### config.mk
export PLATFORM = asap7
export DESIGN_NAME = bus_ctrl_flat
export DESIGN_NICKNAME = d
export VERILOG_FILES = /design/src/rtl/bus_ctrl_if.sv /design/src/rtl/bus_ctrl.sv /design/src/flat_wrapper.sv
export SDC_FILE = /design/constraint.sdc
export NUM_CORES = 2
export LEC_CHECK = 0
export BUFFER_PORTS_ARGS = -buffer_cell BUFx2_ASAP7_75t_R
export CORE_UTILIZATION = 29
export CORNER = TC
export CTS_CLUSTER_DIAMETER = 20
export DETAILED_ROUTE_END_ITERATION = 10
export SETUP_SLACK_MARGIN = 15.0
export SKIP_CTS_REPAIR_TIMING = 1
export SYNTH_ARGS = -nofsm -noshare
export SYNTH_HDL_FRONTEND = slang
export SYNTH_SLANG_ARGS = --single-unit
### constraint.sdc
# times in ps, capacitances in fF
create_clock -name clk -period 515 [get_ports clk]
set_input_delay 0 -clock clk [delete_from_list [all_inputs] [get_ports clk]]
set_output_delay 0 -clock clk [all_outputs]
set_load 2 [all_outputs]
### src/rtl/bus_ctrl_if.sv
// bus_ctrl_if: CPU memory-bus strobes/data plus peripheral req/ack signals of bus_ctrl
interface bus_ctrl_if;
  logic       read;
  logic       write;
  logic [7:0] address;
  logic [7:0] data_in;
  logic [7:0] data_out;
  logic       ready;
  logic       bus_err;
  logic       io_read;
  logic       io_write;
  logic [7:0] io_addr;
  logic [7:0] io_wdata;
  logic [7:0] io_rdata;
  logic       io_ack;
  modport master (
    output read, write, address, data_in, io_rdata, io_ack,
    input  data_out, ready, bus_err, io_read, io_write, io_addr, io_wdata
  );
  modport slave (
    input  read, write, address, data_in, io_rdata, io_ack,
    output data_out, ready, bus_err, io_read, io_write, io_addr, io_wdata
  );
endinterface

### src/rtl/bus_ctrl.sv
// bus_ctrl: CPU bus decoder to internal RAM and req/ack I/O window; optional BUS_WRITE_PROTECT_EN makes RAM below PROT_LIMIT read-only
module bus_ctrl #(
  parameter int unsigned WAIT_CYCLES = 1,
  parameter logic [7:0]  IO_BASE     = 8'hF0,
  parameter int unsigned IO_TIMEOUT  = 15,
  parameter logic [7:0]  PROT_LIMIT  = 8'h40
) (
  input logic     clk,
  input logic     reset,
  bus_ctrl_if.slave b
);
  typedef enum logic [1:0] {IDLE, WAIT, IO, RESP} state_t;
  state_t     state, state_n;
  logic [3:0] cnt, cnt_n;
  logic [7:0] tcnt, tcnt_n;
  logic [7:0] addr_q, addr_n, wdata_q, wdata_n;
  logic       wr_q, wr_n;
  logic [7:0] data_n, io_addr_n, io_wdata_n;
  logic       ready_n, err_n, io_read_n, io_write_n;
  logic       ram_go, ram_we, acc_wr;
  logic [7:0] acc_addr, acc_wdata;
  logic [7:0] mem [IO_BASE];
`ifdef BUS_WRITE_PROTECT_EN
  wire prot = acc_addr < PROT_LIMIT;
`else
  wire prot = 1'b0;
  logic unused_prot;
  assign unused_prot = ^PROT_LIMIT;
`endif
  // next-state, next-output and RAM access decode
  always_comb begin
    state_n    = state;
    cnt_n      = cnt;
    tcnt_n     = tcnt;
    addr_n     = addr_q;
    wdata_n    = wdata_q;
    wr_n       = wr_q;
    data_n     = b.data_out;
    err_n      = 1'b0;
    io_read_n  = b.io_read;
    io_write_n = b.io_write;
    io_addr_n  = b.io_addr;
    io_wdata_n = b.io_wdata;
    ram_go     = 1'b0;
    acc_addr   = addr_q;
    acc_wr     = wr_q;
    acc_wdata  = wdata_q;
    case (state)
      IDLE: begin
        if (b.read && b.write) begin
          err_n = 1'b1;
        end else if (b.read ^ b.write) begin
          addr_n  = b.address;
          wdata_n = b.data_in;
          wr_n    = b.write;
          if (b.address >= IO_BASE) begin
            state_n    = IO;
            io_read_n  = b.read;
            io_write_n = b.write;
            io_addr_n  = b.address - IO_BASE;
            io_wdata_n = b.data_in;
            tcnt_n     = 8'd0;
          end else begin
            cnt_n     = 4'(WAIT_CYCLES);
            state_n   = WAIT_CYCLES > 0 ? WAIT : RESP;
            ram_go    = WAIT_CYCLES == 0;
            acc_addr  = b.address;
            acc_wr    = b.write;
            acc_wdata = b.data_in;
          end
        end
      end
      WAIT: begin
        cnt_n = cnt - 4'd1;
        if (cnt == 4'd1) begin
          state_n = RESP;
          ram_go  = 1'b1;
        end
      end
      IO: begin
        if (b.io_ack) begin
          io_read_n  = 1'b0;
          io_write_n = 1'b0;
          data_n     = wr_q ? b.data_out : b.io_rdata;
          state_n    = RESP;
        end else if (tcnt == 8'(IO_TIMEOUT - 1)) begin
          io_read_n  = 1'b0;
          io_write_n = 1'b0;
          data_n     = wr_q ? b.data_out : 8'hFF;
          err_n      = 1'b1;
          state_n    = RESP;
        end else begin
          tcnt_n = tcnt + 8'd1;
        end
      end
      default: state_n = IDLE;
    endcase
    if (ram_go) begin
      data_n = acc_wr ? data_n : mem[acc_addr];
      err_n  = err_n | (acc_wr & prot);
    end
    ram_we  = ram_go & acc_wr & ~prot;
    ready_n = state_n == RESP;
  end
  // state and registered outputs
  always_ff @(posedge clk) begin
    if (reset) begin
      state      <= IDLE;
      cnt        <= 4'd0;
      tcnt       <= 8'd0;
      addr_q     <= 8'd0;
      wdata_q    <= 8'd0;
      wr_q       <= 1'b0;
      b.data_out <= 8'h00;
      b.ready    <= 1'b0;
      b.bus_err  <= 1'b0;
      b.io_read  <= 1'b0;
      b.io_write <= 1'b0;
      b.io_addr  <= 8'h00;
      b.io_wdata <= 8'h00;
    end else begin
      state      <= state_n;
      cnt        <= cnt_n;
      tcnt       <= tcnt_n;
      addr_q     <= addr_n;
      wdata_q    <= wdata_n;
      wr_q       <= wr_n;
      b.data_out <= data_n;
      b.ready    <= ready_n;
      b.bus_err  <= err_n;
      b.io_read  <= io_read_n;
      b.io_write <= io_write_n;
      b.io_addr  <= io_addr_n;
      b.io_wdata <= io_wdata_n;
    end
  end
  // RAM write on the edge entering RESP; contents survive reset
  always_ff @(posedge clk) begin
    if (!reset && ram_we) mem[acc_addr] <= acc_wdata;
  end
endmodule
### src/flat_wrapper.sv
// flat-port wrapper written by rule: the top's interface ports become plain ports
module bus_ctrl_flat 
#(
  parameter int unsigned WAIT_CYCLES = 1,
  parameter logic [7:0]  IO_BASE     = 8'hF0,
  parameter int unsigned IO_TIMEOUT  = 15,
  parameter logic [7:0]  PROT_LIMIT  = 8'h40
)
  (clk, reset, b_read, b_write, b_address, b_data_in, b_io_rdata, b_io_ack, b_data_out, b_ready, b_bus_err, b_io_read, b_io_write, b_io_addr, b_io_wdata);
  bus_ctrl_if b_i ();
  input logic clk;
  input logic reset;
  input wire logic [$bits(b_i.read)-1:0] b_read;
  input wire logic [$bits(b_i.write)-1:0] b_write;
  input wire logic [$bits(b_i.address)-1:0] b_address;
  input wire logic [$bits(b_i.data_in)-1:0] b_data_in;
  input wire logic [$bits(b_i.io_rdata)-1:0] b_io_rdata;
  input wire logic [$bits(b_i.io_ack)-1:0] b_io_ack;
  output wire logic [$bits(b_i.data_out)-1:0] b_data_out;
  output wire logic [$bits(b_i.ready)-1:0] b_ready;
  output wire logic [$bits(b_i.bus_err)-1:0] b_bus_err;
  output wire logic [$bits(b_i.io_read)-1:0] b_io_read;
  output wire logic [$bits(b_i.io_write)-1:0] b_io_write;
  output wire logic [$bits(b_i.io_addr)-1:0] b_io_addr;
  output wire logic [$bits(b_i.io_wdata)-1:0] b_io_wdata;
  assign b_i.read = b_read;
  assign b_i.write = b_write;
  assign b_i.address = b_address;
  assign b_i.data_in = b_data_in;
  assign b_i.io_rdata = b_io_rdata;
  assign b_i.io_ack = b_io_ack;
  assign b_data_out = b_i.data_out;
  assign b_ready = b_i.ready;
  assign b_bus_err = b_i.bus_err;
  assign b_io_read = b_i.io_read;
  assign b_io_write = b_i.io_write;
  assign b_io_addr = b_i.io_addr;
  assign b_io_wdata = b_i.io_wdata;
  bus_ctrl #(.WAIT_CYCLES(WAIT_CYCLES), .IO_BASE(IO_BASE), .IO_TIMEOUT(IO_TIMEOUT), .PROT_LIMIT(PROT_LIMIT)) u_core (.clk(clk), .reset(reset), .b(b_i));
endmodule
### asap7_excerpts/config.mk
# From asap7/config.mk (excerpt)
# A value set with ?= is a default, which the design's own settings replace.
export DONT_USE_CELLS          = *x1p*_ASAP7* *xp*_ASAP7*
export DONT_USE_CELLS          += SDF* ICG*
export MIN_ROUTING_LAYER       ?= M2
export MIN_CLK_ROUTING_LAYER   ?= M4
export MAX_ROUTING_LAYER       ?= M7
### asap7_excerpts/tech.lef
# From asap7/lef/asap7_tech_1x_201209.lef (excerpt)
LAYER M2
  TYPE ROUTING ;
  DIRECTION HORIZONTAL ;
  WIDTH 0.018 ;
  PITCH 0.045 0.036 ;
END M2
LAYER M3
  TYPE ROUTING ;
  DIRECTION VERTICAL ;
  PITCH 0.036 ;
  WIDTH 0.018 ;
END M3
LAYER M4
  TYPE ROUTING ;
  DIRECTION HORIZONTAL ;
  PITCH 0.048 ;
  WIDTH 0.024 ;
END M4
LAYER M5
  TYPE ROUTING ;
  DIRECTION VERTICAL ;
  PITCH 0.048 ;
  WIDTH 0.024 ;
END M5
LAYER M6
  TYPE ROUTING ;
  DIRECTION HORIZONTAL ;
  PITCH 0.064 ;
  WIDTH 0.032 ;
END M6
LAYER M7
  TYPE ROUTING ;
  DIRECTION VERTICAL ;
  PITCH 0.064 ;
  WIDTH 0.032 ;
  TYPE ROUTING ;
  DIRECTION VERTICAL ;
END M7
# From asap7/lef/asap7sc7p5t_28_R_1x_220121a.lef (excerpt)
SITE asap7sc7p5t
  CLASS CORE ;
  SIZE 0.054 BY 0.270 ;
END asap7sc7p5t
### asap7_excerpts/setRC.tcl
# From asap7/setRC.tcl (excerpt)
# kohm/um and fF/um, for estimates until the routed wires are extracted.
set_layer_rc -layer M2 -resistance 4.62311E-02 -capacitance 1.84542E-01
set_layer_rc -layer M3 -resistance 3.63251E-02 -capacitance 1.53955E-01
set_layer_rc -layer M4 -resistance 2.03083E-02 -capacitance 1.89434E-01
set_layer_rc -layer M5 -resistance 1.93005E-02 -capacitance 1.71593E-01
set_layer_rc -layer M6 -resistance 1.18619E-02 -capacitance 1.76146E-01
set_layer_rc -layer M7 -resistance 1.25311E-02 -capacitance 1.47030E-01
set_wire_rc -signal -resistance 3.23151E-02 -capacitance 1.73323E-01
set_wire_rc -clock -resistance 5.13971E-02 -capacitance 1.44549E-01
### asap7_excerpts/cells.lib
/* Excerpt of the cell library that the flow read, with its values unchanged. It holds, for a
   selection of cell families, the type with the most instances after synthesis. Some cells of the
   worst setup path after synthesis are included. Some of that path's arcs have their delay table,
   with only the index points near the path's slews and loads. The other tables are samples, cut to
   their first index points. Units and nominal conditions, the same in each file, are given once.
   Everything else is left out. */
/* asap7/lib/NLDM/asap7sc7p5t_AO_RVT_TT_nldm_211120.lib.gz */
library (asap7sc7p5t_AO_RVT_TT_nldm_211120) {
  delay_model : table_lookup;
  capacitive_load_unit (1,ff);
  leakage_power_unit : "1pW";
  time_unit : "1ps";
  voltage_unit : "1V";
  input_threshold_pct_fall : 50;
  input_threshold_pct_rise : 50;
  nom_temperature : 25;
  nom_voltage : 0.7;
  output_threshold_pct_fall : 50;
  output_threshold_pct_rise : 50;
  slew_lower_threshold_pct_fall : 10;
  slew_lower_threshold_pct_rise : 10;
  slew_upper_threshold_pct_fall : 90;
  slew_upper_threshold_pct_rise : 90;
  operating_conditions (PVT_0P7V_25C) {
    process : 1;
    temperature : 25;
    voltage : 0.7;
  }
  cell (AO21x1_ASAP7_75t_R) {
    area : 0.08748;
    leakage_power () {
      value : 121.333;
    }
    pin (Y) {
      direction : output;
      function : "(A1 * A2) + (B)";
      max_capacitance : 46.08;
    }
    pin (A1) {
      direction : input;
      capacitance : 0.556025;
    }
    pin (A2) {
      direction : input;
      capacitance : 0.57002;
    }
    pin (B) {
      direction : input;
      capacitance : 0.570737;
    }
  }
}
/* asap7/lib/NLDM/asap7sc7p5t_INVBUF_RVT_TT_nldm_220122.lib.gz */
library (asap7sc7p5t_INVBUF_RVT_TT_nldm_211120) {
  lu_table_template (delay_template_7x7_x1) {
    variable_1 : input_net_transition;
    variable_2 : total_output_net_capacitance;
  }
  cell (BUFx3_ASAP7_75t_R) {
    area : 0.08748;
    pin (Y) {
      direction : output;
      function : "A";
      max_capacitance : 92.16;
      timing () {
        related_pin : "A";
        timing_sense : positive_unate;
        timing_type : combinational;
        cell_rise (delay_template_7x7_x1) {
          index_1 ("10, 20");
          index_2 ("1.44, 2.88, 5.76, 11.52");
          values ( \
            "17.108, 19.5031, 23.7218, 31.6066", \
            "20.3993, 22.7706, 26.961, 34.7612" \
          );
        }
      }
    }
    pin (A) {
      direction : input;
      capacitance : 0.62959;
    }
  }
}
/* asap7/lib/NLDM/asap7sc7p5t_OA_RVT_TT_nldm_211120.lib.gz */
library (asap7sc7p5t_OA_RVT_TT_nldm_211120) {
  cell (OAI22x1_ASAP7_75t_R) {
    area : 0.1458;
    leakage_power () {
      value : 175.944;
    }
    pin (Y) {
      direction : output;
      function : "(!A1 * !A2) + (!B1 * !B2)";
      max_capacitance : 46.08;
    }
    pin (A1) {
      direction : input;
      capacitance : 1.07027;
    }
    pin (A2) {
      direction : input;
      capacitance : 1.2082;
    }
    pin (B1) {
      direction : input;
      capacitance : 0.978748;
    }
    pin (B2) {
      direction : input;
      capacitance : 1.12179;
    }
  }
}
/* asap7/lib/NLDM/asap7sc7p5t_SEQ_RVT_TT_nldm_220123.lib */
library (asap7sc7p5t_SEQ_RVT_TT_nldm_220123) {
  power_lut_template (passive_power_template_7x1) {
    variable_1 : input_transition_time;
  }
  cell (DFFHQNx1_ASAP7_75t_R) {
    area : 0.2916;
    leakage_power () {
      value : 229.737;
    }
    pin (QN) {
      direction : output;
      function : "IQN";
      max_capacitance : 46.08;
    }
    pin (CLK) {
      direction : input;
      capacitance : 0.474736;
      internal_power () {
        when : "(!D * !QN)";
        fall_power (passive_power_template_7x1) {
          index_1 ("5, 10, 20");
          values ( \
            "0.573837, 0.570405, 0.564506" \
          );
        }
      }
    }
    pin (D) {
      direction : input;
      capacitance : 0.558822;
    }
    ff (IQN,IQNN) {
      clocked_on : "CLK";
      next_state : "!D";
    }
  }
}
/* asap7/lib/NLDM/asap7sc7p5t_SIMPLE_RVT_TT_nldm_211120.lib.gz */
library (asap7sc7p5t_SIMPLE_RVT_TT_nldm_211120) {
  lu_table_template (delay_template_7x7_x1) {
    variable_1 : input_net_transition;
    variable_2 : total_output_net_capacitance;
  }
  cell (AND2x2_ASAP7_75t_R) {
    area : 0.08748;
    pin (Y) {
      direction : output;
      function : "(A * B)";
      max_capacitance : 92.16;
      timing () {
        related_pin : "A";
        timing_sense : positive_unate;
        timing_type : combinational;
        cell_rise (delay_template_7x7_x1) {
          index_1 ("10, 20");
          index_2 ("1.44, 2.88");
          values ( \
            "20.8447, 24.452", \
            "23.1758, 26.7769" \
          );
        }
      }
    }
    pin (A) {
      direction : input;
      capacitance : 0.483326;
    }
    pin (B) {
      direction : input;
      capacitance : 0.526322;
    }
  }
  cell (NAND2x2_ASAP7_75t_R) {
    area : 0.1458;
    pin (Y) {
      direction : output;
      function : "(!A) + (!B)";
      max_capacitance : 92.16;
      timing () {
        related_pin : "B";
        timing_sense : negative_unate;
        timing_type : combinational;
        cell_fall (delay_template_7x7_x1) {
          index_1 ("20, 40, 80, 160");
          index_2 ("1.44, 2.88, 5.76, 11.52");
          values ( \
            "10.3667, 13.2746, 17.8812, 26.0806", \
            "13.0418, 17.0663, 23.338, 32.9277", \
            "16.1875, 21.5632, 30.1308, 43.3229", \
            "19.5109, 26.8865, 38.7054, 56.6255" \
          );
        }
      }
    }
    pin (A) {
      direction : input;
      capacitance : 1.92205;
    }
    pin (B) {
      direction : input;
      capacitance : 2.03952;
    }
  }
  cell (NOR2x1_ASAP7_75t_R) {
    area : 0.08748;
    leakage_power () {
      value : 82.0628;
    }
    pin (Y) {
      direction : output;
      function : "(!A * !B)";
      max_capacitance : 46.08;
      timing () {
        related_pin : "B";
        timing_sense : negative_unate;
        timing_type : combinational;
        cell_rise (delay_template_7x7_x1) {
          index_1 ("20, 40");
          index_2 ("1.44, 2.88");
          values ( \
            "15.8252, 21.623", \
            "20.4139, 27.8606" \
          );
        }
      }
    }
    pin (A) {
      direction : input;
      capacitance : 1.00136;
    }
    pin (B) {
      direction : input;
      capacitance : 1.01718;
    }
  }
  cell (OR3x1_ASAP7_75t_R) {
    area : 0.08748;
    pin (Y) {
      direction : output;
      function : "(A) + (B) + (C)";
      max_capacitance : 46.08;
      timing () {
        related_pin : "B";
        timing_sense : positive_unate;
        timing_type : combinational;
        cell_fall (delay_template_7x7_x1) {
          index_1 ("5, 10, 20");
          index_2 ("1.44, 2.88, 5.76");
          values ( \
            "31.0292, 36.947, 47.2419", \
            "32.1562, 38.094, 48.3869", \
            "34.5532, 40.4876, 50.7821" \
          );
        }
      }
    }
    pin (A) {
      direction : input;
      capacitance : 0.591509;
    }
    pin (B) {
      direction : input;
      capacitance : 0.553062;
    }
    pin (C) {
      direction : input;
      capacitance : 0.553348;
    }
  }
}
Word-level counts from Yosys, hierarchy flattened:

Memories as Yosys holds them, arrays and structs flattened.
Index checks and enable logic that the tools add are counted.

* bits in writable memories: 1920
* memories: 1
* output and inout port bits: 28
* word-level logic and storage cells: 98
* register bits: 59
* input port bits: 29

* multiplexer cells: 54
* equality and inequality tests: 12
* bitwise gates (word level): 3
* order comparisons: 1
* $add $sub $neg: 3
* reduce and logical (&&, ||, !) cells: 11

Memory list
* u_core.mem: depth 240, width 8, read ports 1, clocked after memory_dff 0, write ports 1, line bus_ctrl.sv:22 `logic [7:0] mem [IO_BASE];`

Operators by type and width (count)
* 8-bit two-way mux: 20
* 1-bit two-way mux: 19
* 8-bit case mux with 2 select lines: 1
* 2-bit two-way mux: 6
* 4-bit two-way mux: 3
* 8-bit by 1-bit adder with 8-bit output (second input constant): 1
* 8-bit by 4-bit equality test with 1-bit output (second input constant): 1
* 8-bit greater-or-equal comparator (second input constant): 1
* 2-bit != test (second input constant): 4
* 4-bit case mux with 2 select lines: 1
* 4-bit AND reduction: 2
* 8-bit subtractor (second input constant): 1
* 1-bit case mux with 2 select lines: 3
* 2-bit case mux with 3 select lines: 1
* 6-bit AND reduction: 1
* 5-bit AND reduction: 1
* 2-bit equality test (second input constant): 2
* 4-bit by 1-bit equality test with 1-bit output (second input constant): 1
* 2-bit by 1-bit != test with 1-bit output (second input constant): 2
* 2-bit nonzero test: 2
* 4-bit by 1-bit subtractor with 4-bit output (second input constant): 1
* 3-bit by 2-bit != test with 1-bit output (second input constant): 1
* 3-bit AND reduction: 1
* 2-bit by 1-bit equality test with 1-bit output (second input constant): 1
* 6 further kinds: 7

Logic depth before layout (Yosys ltp):

* word-level depth: 9
* mapped depth: 16
* gate-level depth less buffers: 10

Least setup slack after synthesis:

Ideal clock, no wire load.

* path type: register -> register
* start point: reg u_core.state[0]
* end point: mem u_core.mem[203][5]
* buffers on the path: 4
* arrival: 435.5 ps
* setup time: 18.0 ps
* setup slack: 61.6 ps
* cell stages (with the launch flop): 14
* period minus slack after synthesis: 453.4 ps
* data required time: 497.0 ps
* cells stage by stage: DFFHQNx1 > NAND2x2 > BUFx3 > OR3x1 > NOR2x1 > AO21x2 > AND2x2 > AND3x1 > BUFx3 > BUFx4f > NAND2x2 > BUFx3 > NAND2x1 > OA21x2

* cells in the longest elaborated chain, start to end: 6
* elaborated cells between the ends (all ways): 10
* classes of those cells: eq/ne (1); mux (6); bitwise (1); reduce/logical (2)

Ends and longest elaborated chain
* start: declaration: line bus_ctrl.sv:13 `state_t state, state_n;`
* start signal: assignment: line bus_ctrl.sv:122 `state <= state_n;`
* 2-bit by 1-bit equality test with 1-bit output / 2-bit zero test (equally long branches): line bus_ctrl.sv:48 `case (state)`
* 1-bit two-way mux (on tied branches)
* 1-bit bitwise AND: line bus_ctrl.sv:102 `ram_we = ram_go & acc_wr & ~prot;`
* 1-bit logical AND: line bus_ctrl.sv:139 `if (!reset && ram_we) mem[acc_addr] <= acc_wdata;`
* 1-bit two-way mux: line bus_ctrl.sv:139
* 1-bit two-way mux (not written as such): line bus_ctrl.sv:139
* end: declaration: line bus_ctrl.sv:22

Several ways; a longest one is shown, not always the timed one.

Final worst setup path:

* start point: reg u_core.state[1]
* end point: reg u_core.b.data_out[5] (netlist name)

* cells in the longest elaborated chain, start to end: 5
* elaborated cells between the ends (all ways): 10
* classes of those cells: eq/ne (2); mux (6); reduce/logical (1); memory (1)

Ends and longest elaborated chain
* 2-bit zero test: line bus_ctrl.sv:48
* 8-bit two-way mux: line bus_ctrl.sv:48
* memory read 240 x 8 bit
* 8-bit two-way mux: line bus_ctrl.sv:99 `data_n = acc_wr ? data_n : mem[acc_addr];`
* 8-bit two-way mux *: line bus_ctrl.sv:98 `if (ram_go) begin`

Mark *: on every way between the ends. The rest lies on a longest branch, timed or not.
A chain may end at the register's enable or synchronous reset.

Cells and area after synthesis, for the excerpt's cell types:

Cells by type
* AO21x1: count 2026, area 177.234 µm²
* DFFHQNx1: count 1979, area 577.076 µm²
* NOR2x1: count 1813, area 158.601 µm²
* OAI22x1: count 595, area 86.751 µm²
* BUFx3: count 305, area 26.681 µm²
* AND2x2: count 84, area 7.348 µm²
* OR3x1: count 32, area 2.799 µm²
* NAND2x2: count 16, area 2.333 µm²
* other types (33): count 2090, area 224.430 µm²
* all cells: count 8940, area 1263.255 µm²

Cell delays on the worst setup path before layout:

Ideal clock, no wire load.

* path type: register -> register
* clock arrival at the launching flip-flop: 0.0 ps

Arcs
* DFFHQNx1: arc CLK->QN, transitions rise->rise, slew at the input 0.0 ps, fanout 7, output load 5.80 fF, arc delay 71.4 ps, output arrival 71.4 ps
* NAND2x2: arc B->Y, transitions rise->fall, slew at the input 61.1 ps, fanout 6, output load 5.16 fF, arc delay 25.4 ps, output arrival 96.8 ps
* BUFx3: arc A->Y, transitions fall->fall, slew at the input 30.7 ps, fanout 10, output load 5.92 fF, arc delay 31.6 ps, output arrival 128.4 ps
* OR3x1: arc B->Y, transitions fall->fall, slew at the input 18.3 ps, fanout 6, output load 4.94 fF, arc delay 47.4 ps, output arrival 175.8 ps
* NOR2x1: arc B->Y, transitions fall->rise, slew at the input 39.2 ps, fanout 3, output load 2.57 fF, arc delay 26.0 ps, output arrival 201.8 ps
* AO21x2: arc B->Y, transitions rise->rise, slew at the input 32.9 ps, fanout 4, output load 2.93 fF, arc delay 27.3 ps, output arrival 229.2 ps
* AND2x2: arc A->Y, transitions rise->rise, slew at the input 18.7 ps, fanout 3, output load 1.71 fF, arc delay 23.5 ps, output arrival 252.7 ps
* AND3x1: arc C->Y, transitions rise->rise, slew at the input 13.4 ps, fanout 1, output load 0.63 fF, arc delay 24.4 ps, output arrival 277.1 ps
* BUFx3: arc A->Y, transitions rise->rise, slew at the input 12.5 ps, fanout 6, output load 5.70 fF, arc delay 24.4 ps, output arrival 301.6 ps
* BUFx4f: arc A->Y, transitions rise->rise, slew at the input 20.8 ps, fanout 10, output load 20.38 fF, arc delay 39.9 ps, output arrival 341.4 ps
* NAND2x2: arc B->Y, transitions rise->fall, slew at the input 48.6 ps, fanout 7, output load 6.57 fF, arc delay 26.3 ps, output arrival 367.7 ps
* BUFx3: arc A->Y, transitions fall->fall, slew at the input 32.2 ps, fanout 10, output load 6.63 fF, arc delay 32.9 ps, output arrival 400.6 ps
* NAND2x1: arc B->Y, transitions fall->rise, slew at the input 19.8 ps, fanout 1, output load 0.57 fF, arc delay 12.5 ps, output arrival 413.2 ps
* OA21x2: arc B->Y, transitions rise->rise, slew at the input 17.1 ps, fanout 1, output load 0.56 fF, arc delay 22.3 ps, output arrival 435.5 ps

* arrival: 435.5 ps
* data required time: 497.0 ps
* setup slack: 61.6 ps

==> results.md <==
- Required @ worst endpoint: 615 ps
- Avg Inst Size Synth: 0.141 um^2
- TritonRoute pass-1 iters: 4
- Final hold vios: 0
- Clock Latency Late Sink: 121 ps
- # IOs: 57
- Number of global-route vias before repair: about 72000
- Number of setup violations in the final report: 1
- Synth warn: 1
- CTS tree: done
- TritonCTS Sinks: around 2000
- Clk pin slew, worst setup/hold paths: 17 ps
- Critical path launch point type: register
- Outcome: finished, violations left
- Synth top cells by count: AO21x1 (2026), DFFHQNx1 (1979), NOR2x1 (1813)
- Inserted Clock Buffers: approximately 110
- Grt ovf: 0
- Sequential area share after synthesis: 0.457
- First DRT Iteration DRCs: 1770
- Top area cells in the synthesized netlist: DFFHQNx1 (46%), AO21x1 (14%), NOR2x1 (13%), OAI22x1 (6.9%), OA21x2 (4.1%)
- Cell area after placement: around 0.0013 mm^2
- Wl on M2: between 10000 and 15000 um
- Vias per Instance: a little under 9
- Share of layout cells above drive strength 1: 0.224
- Buffers added on ports: 56
- VDD IR max: 5.34 mV
- Largest net degree at the start of global routing: 104
- Die Width: 68 um
- Failing checks: negative setup slack
- Wire per inst: about 3.5 um
- Slew @ Worst Pin: between 200 and 300 ps
- FMAX: about 1900 MHz
- Rows: about 240
- Routed wl M3: ~16000 um
- Antenna-violating nets left: 0
- Synth Cell Area: between 0.001 and 0.0015 mm^2
- Antenna cell count: 0
- RePlAce Congestion: around 0.58
- Kind of critical path: reg -> reg
- GRT Total Usage: 0.0814
- H-tree depth: 3
- Bufs on Longest Clock Path: 3
- Final WS setup: -0.469 ps
- Area Growth Syn to Fin: 6.76%
- First-pass GRT wire length: ~47000 um
- Power Total: roughly 12 mW
- Synthesized instance count: 8940
- Yosys reg bits: between 1500 and 2000
- Tmin final: between 500 and 600 ps
- Via count: about 86000
- DR WL M4: approximately 3500 um
- Slew Viols, Final: 0
- Mapped Nets: 8969
- Dpl ws: -10.3 ps
- Post-synth cell types: 41
- Leakage: 1310 nW
- Arrival @ worst endpoint: around 600 ps
- HPWL Detailed: approximately 22000 um
- Async set-reset flop share out of synthesis: 0
- Rel. slew slack: 0.175
- Maxcap violations: 0
- Residual DRC: 0
- Post-Route WL: 33400 um
- Most common cell in the synthesized netlist: AO21x1
- Starting Density: 0.291
- Die area: between 0.004 and 0.005 mm^2
- Crit end category: register
- Final hold slack: approximately 9.5 ps
- Cell Pwr Density: 8730 mW/mm^2
- Ys flop type: DFFHQNx1
- Worst Skew: between 20 and 25 ps
- Crit-path max FO: 8
- Number of fill cells: approximately 18000
- Core outline area: around 0.0043 mm^2
- Fin crit share: 1.00
- HP Class: in -> reg
- Root buffer cell: BUFx16f
- Final instance area: roughly 0.0013 mm^2
- Synth area leader: DFFHQNx1
- Top-area cell type share of the netlist area: 0.457
- Die Ht: just under 70 um
- Unrepaired setup endpoints after global routing: true
- Final #Nets: 8898
## worst max-delay path, stage by stage, from the launching register on
cell	delay [ps]
DFFHQNx1	65
NAND2x2	35
OR5x1	32
OA21x2	36
BUFx3	28
BUFx3	27
BUFx3	36
OAI22x1	18
OA21x2	27
OR4x1	44
AO32x1	38
AO221x2	44
AO21x1	32
OA31x2	26
## per-layer routing
metal,GRT usage,share of wire
M7,0,0
M3,0.166,0.48
M2,0.201,0.40
M5,0.00969,0.016
M4,0.0191,0.10
M6,0,0.00045
## report_power, final
group	leakage (nW)	total (mW)	switching, mW	internal (mW)
registers	419	4.72	0.0584	4.66
logic	798	2.85	1.64	1.21
clock network	96.6	4.20	1.64	2.56
total	1310	11.8	3.34	8.43
## final timing paths
| check | startpoint | to | slack (ps) | cells after the start |
|---|---|---|---|---|
| min reg2reg | u_core.b.io_addr[6]$_SDFFE_PP0P_ | u_core.b.io_addr[6]$_SDFFE_PP0P_ | 56 | 1 |
| max reg2reg | u_core.state[1]$_SDFF_PP0_ | u_core.b.data_out[5]$_SDFF_PP0_ | -0.5 | 13 |
| min | b_address[6] | u_core.addr_q[6]$_SDFFE_PP0P_ | 9 | 7 |
| max | u_core.state[1]$_SDFF_PP0_ | u_core.b.data_out[5]$_SDFF_PP0_ | -0.5 | 13 |
## sequential cells by signal, indices dropped and copies added, names as in the netlist, 2 cells and up
| signal | flops |
|---|---|
| u_core.addr_q | 8 |
| u_core.b.data_out | 8 |
| u_core.b.io_addr | 8 |
| u_core.b.io_wdata | 8 |
| u_core.cnt | 4 |
| u_core.mem | 1920 |
| u_core.state | 2 |
| u_core.tcnt | 8 |
| u_core.wdata_q | 8 |
## logic make-up (layout without fill, tap and decap cells)
group,Yosys count,in the layout,synth area share
AND/OR/NAND/NOR,2495,2499,0.184
AO/OA/AOI/OAI,3593,3593,0.302
XOR/XNOR,4,4,0.000519
flip-flops,1979,1979,0.457
buffers and inverters,869,879,0.0569
## cells in the final DEF, fill, tap and decap left out, types with 58 or more instances in the layout
cell	netlist	routed
AND2x4	171	215
AO21x1	2026	2023
BUFx2	422	230
BUFx24	0	124
BUFx3	305	224
BUFx6f	42	125
DFFHQNx1	1979	1979
INVx1	58	58
NAND2x1	174	173
NOR2x1	1813	1811
OA21x2	504	504
OA22x2	333	333
OAI22x1	595	595
OR4x1	86	85
## layout make-up
cell class,instances,area [um^2],area share
Sequential cell,1979,577,0.428
Inverter,58,2.54,0.00188
Multi-Input combinational cell,6096,618,0.458
Clock buffer,172,59.0,0.0437
Tap cell,734,21.4,0.0159
Timing Repair Buffer,629,68.4,0.0507
Clock inverter,20,2.11,0.00157
## per-stage QoR
stage               utilization  instances  setup TNS, ps
global route              0.310       9688          -11.0
CTS                       0.304       9445          -33.1
global placement          0.290       9253          -7.88
floorplan                     -       8940              0
detailed placement        0.290       9253          -10.3
finish                    0.310       9688         -0.469
(Power assumes the default switching activity.)
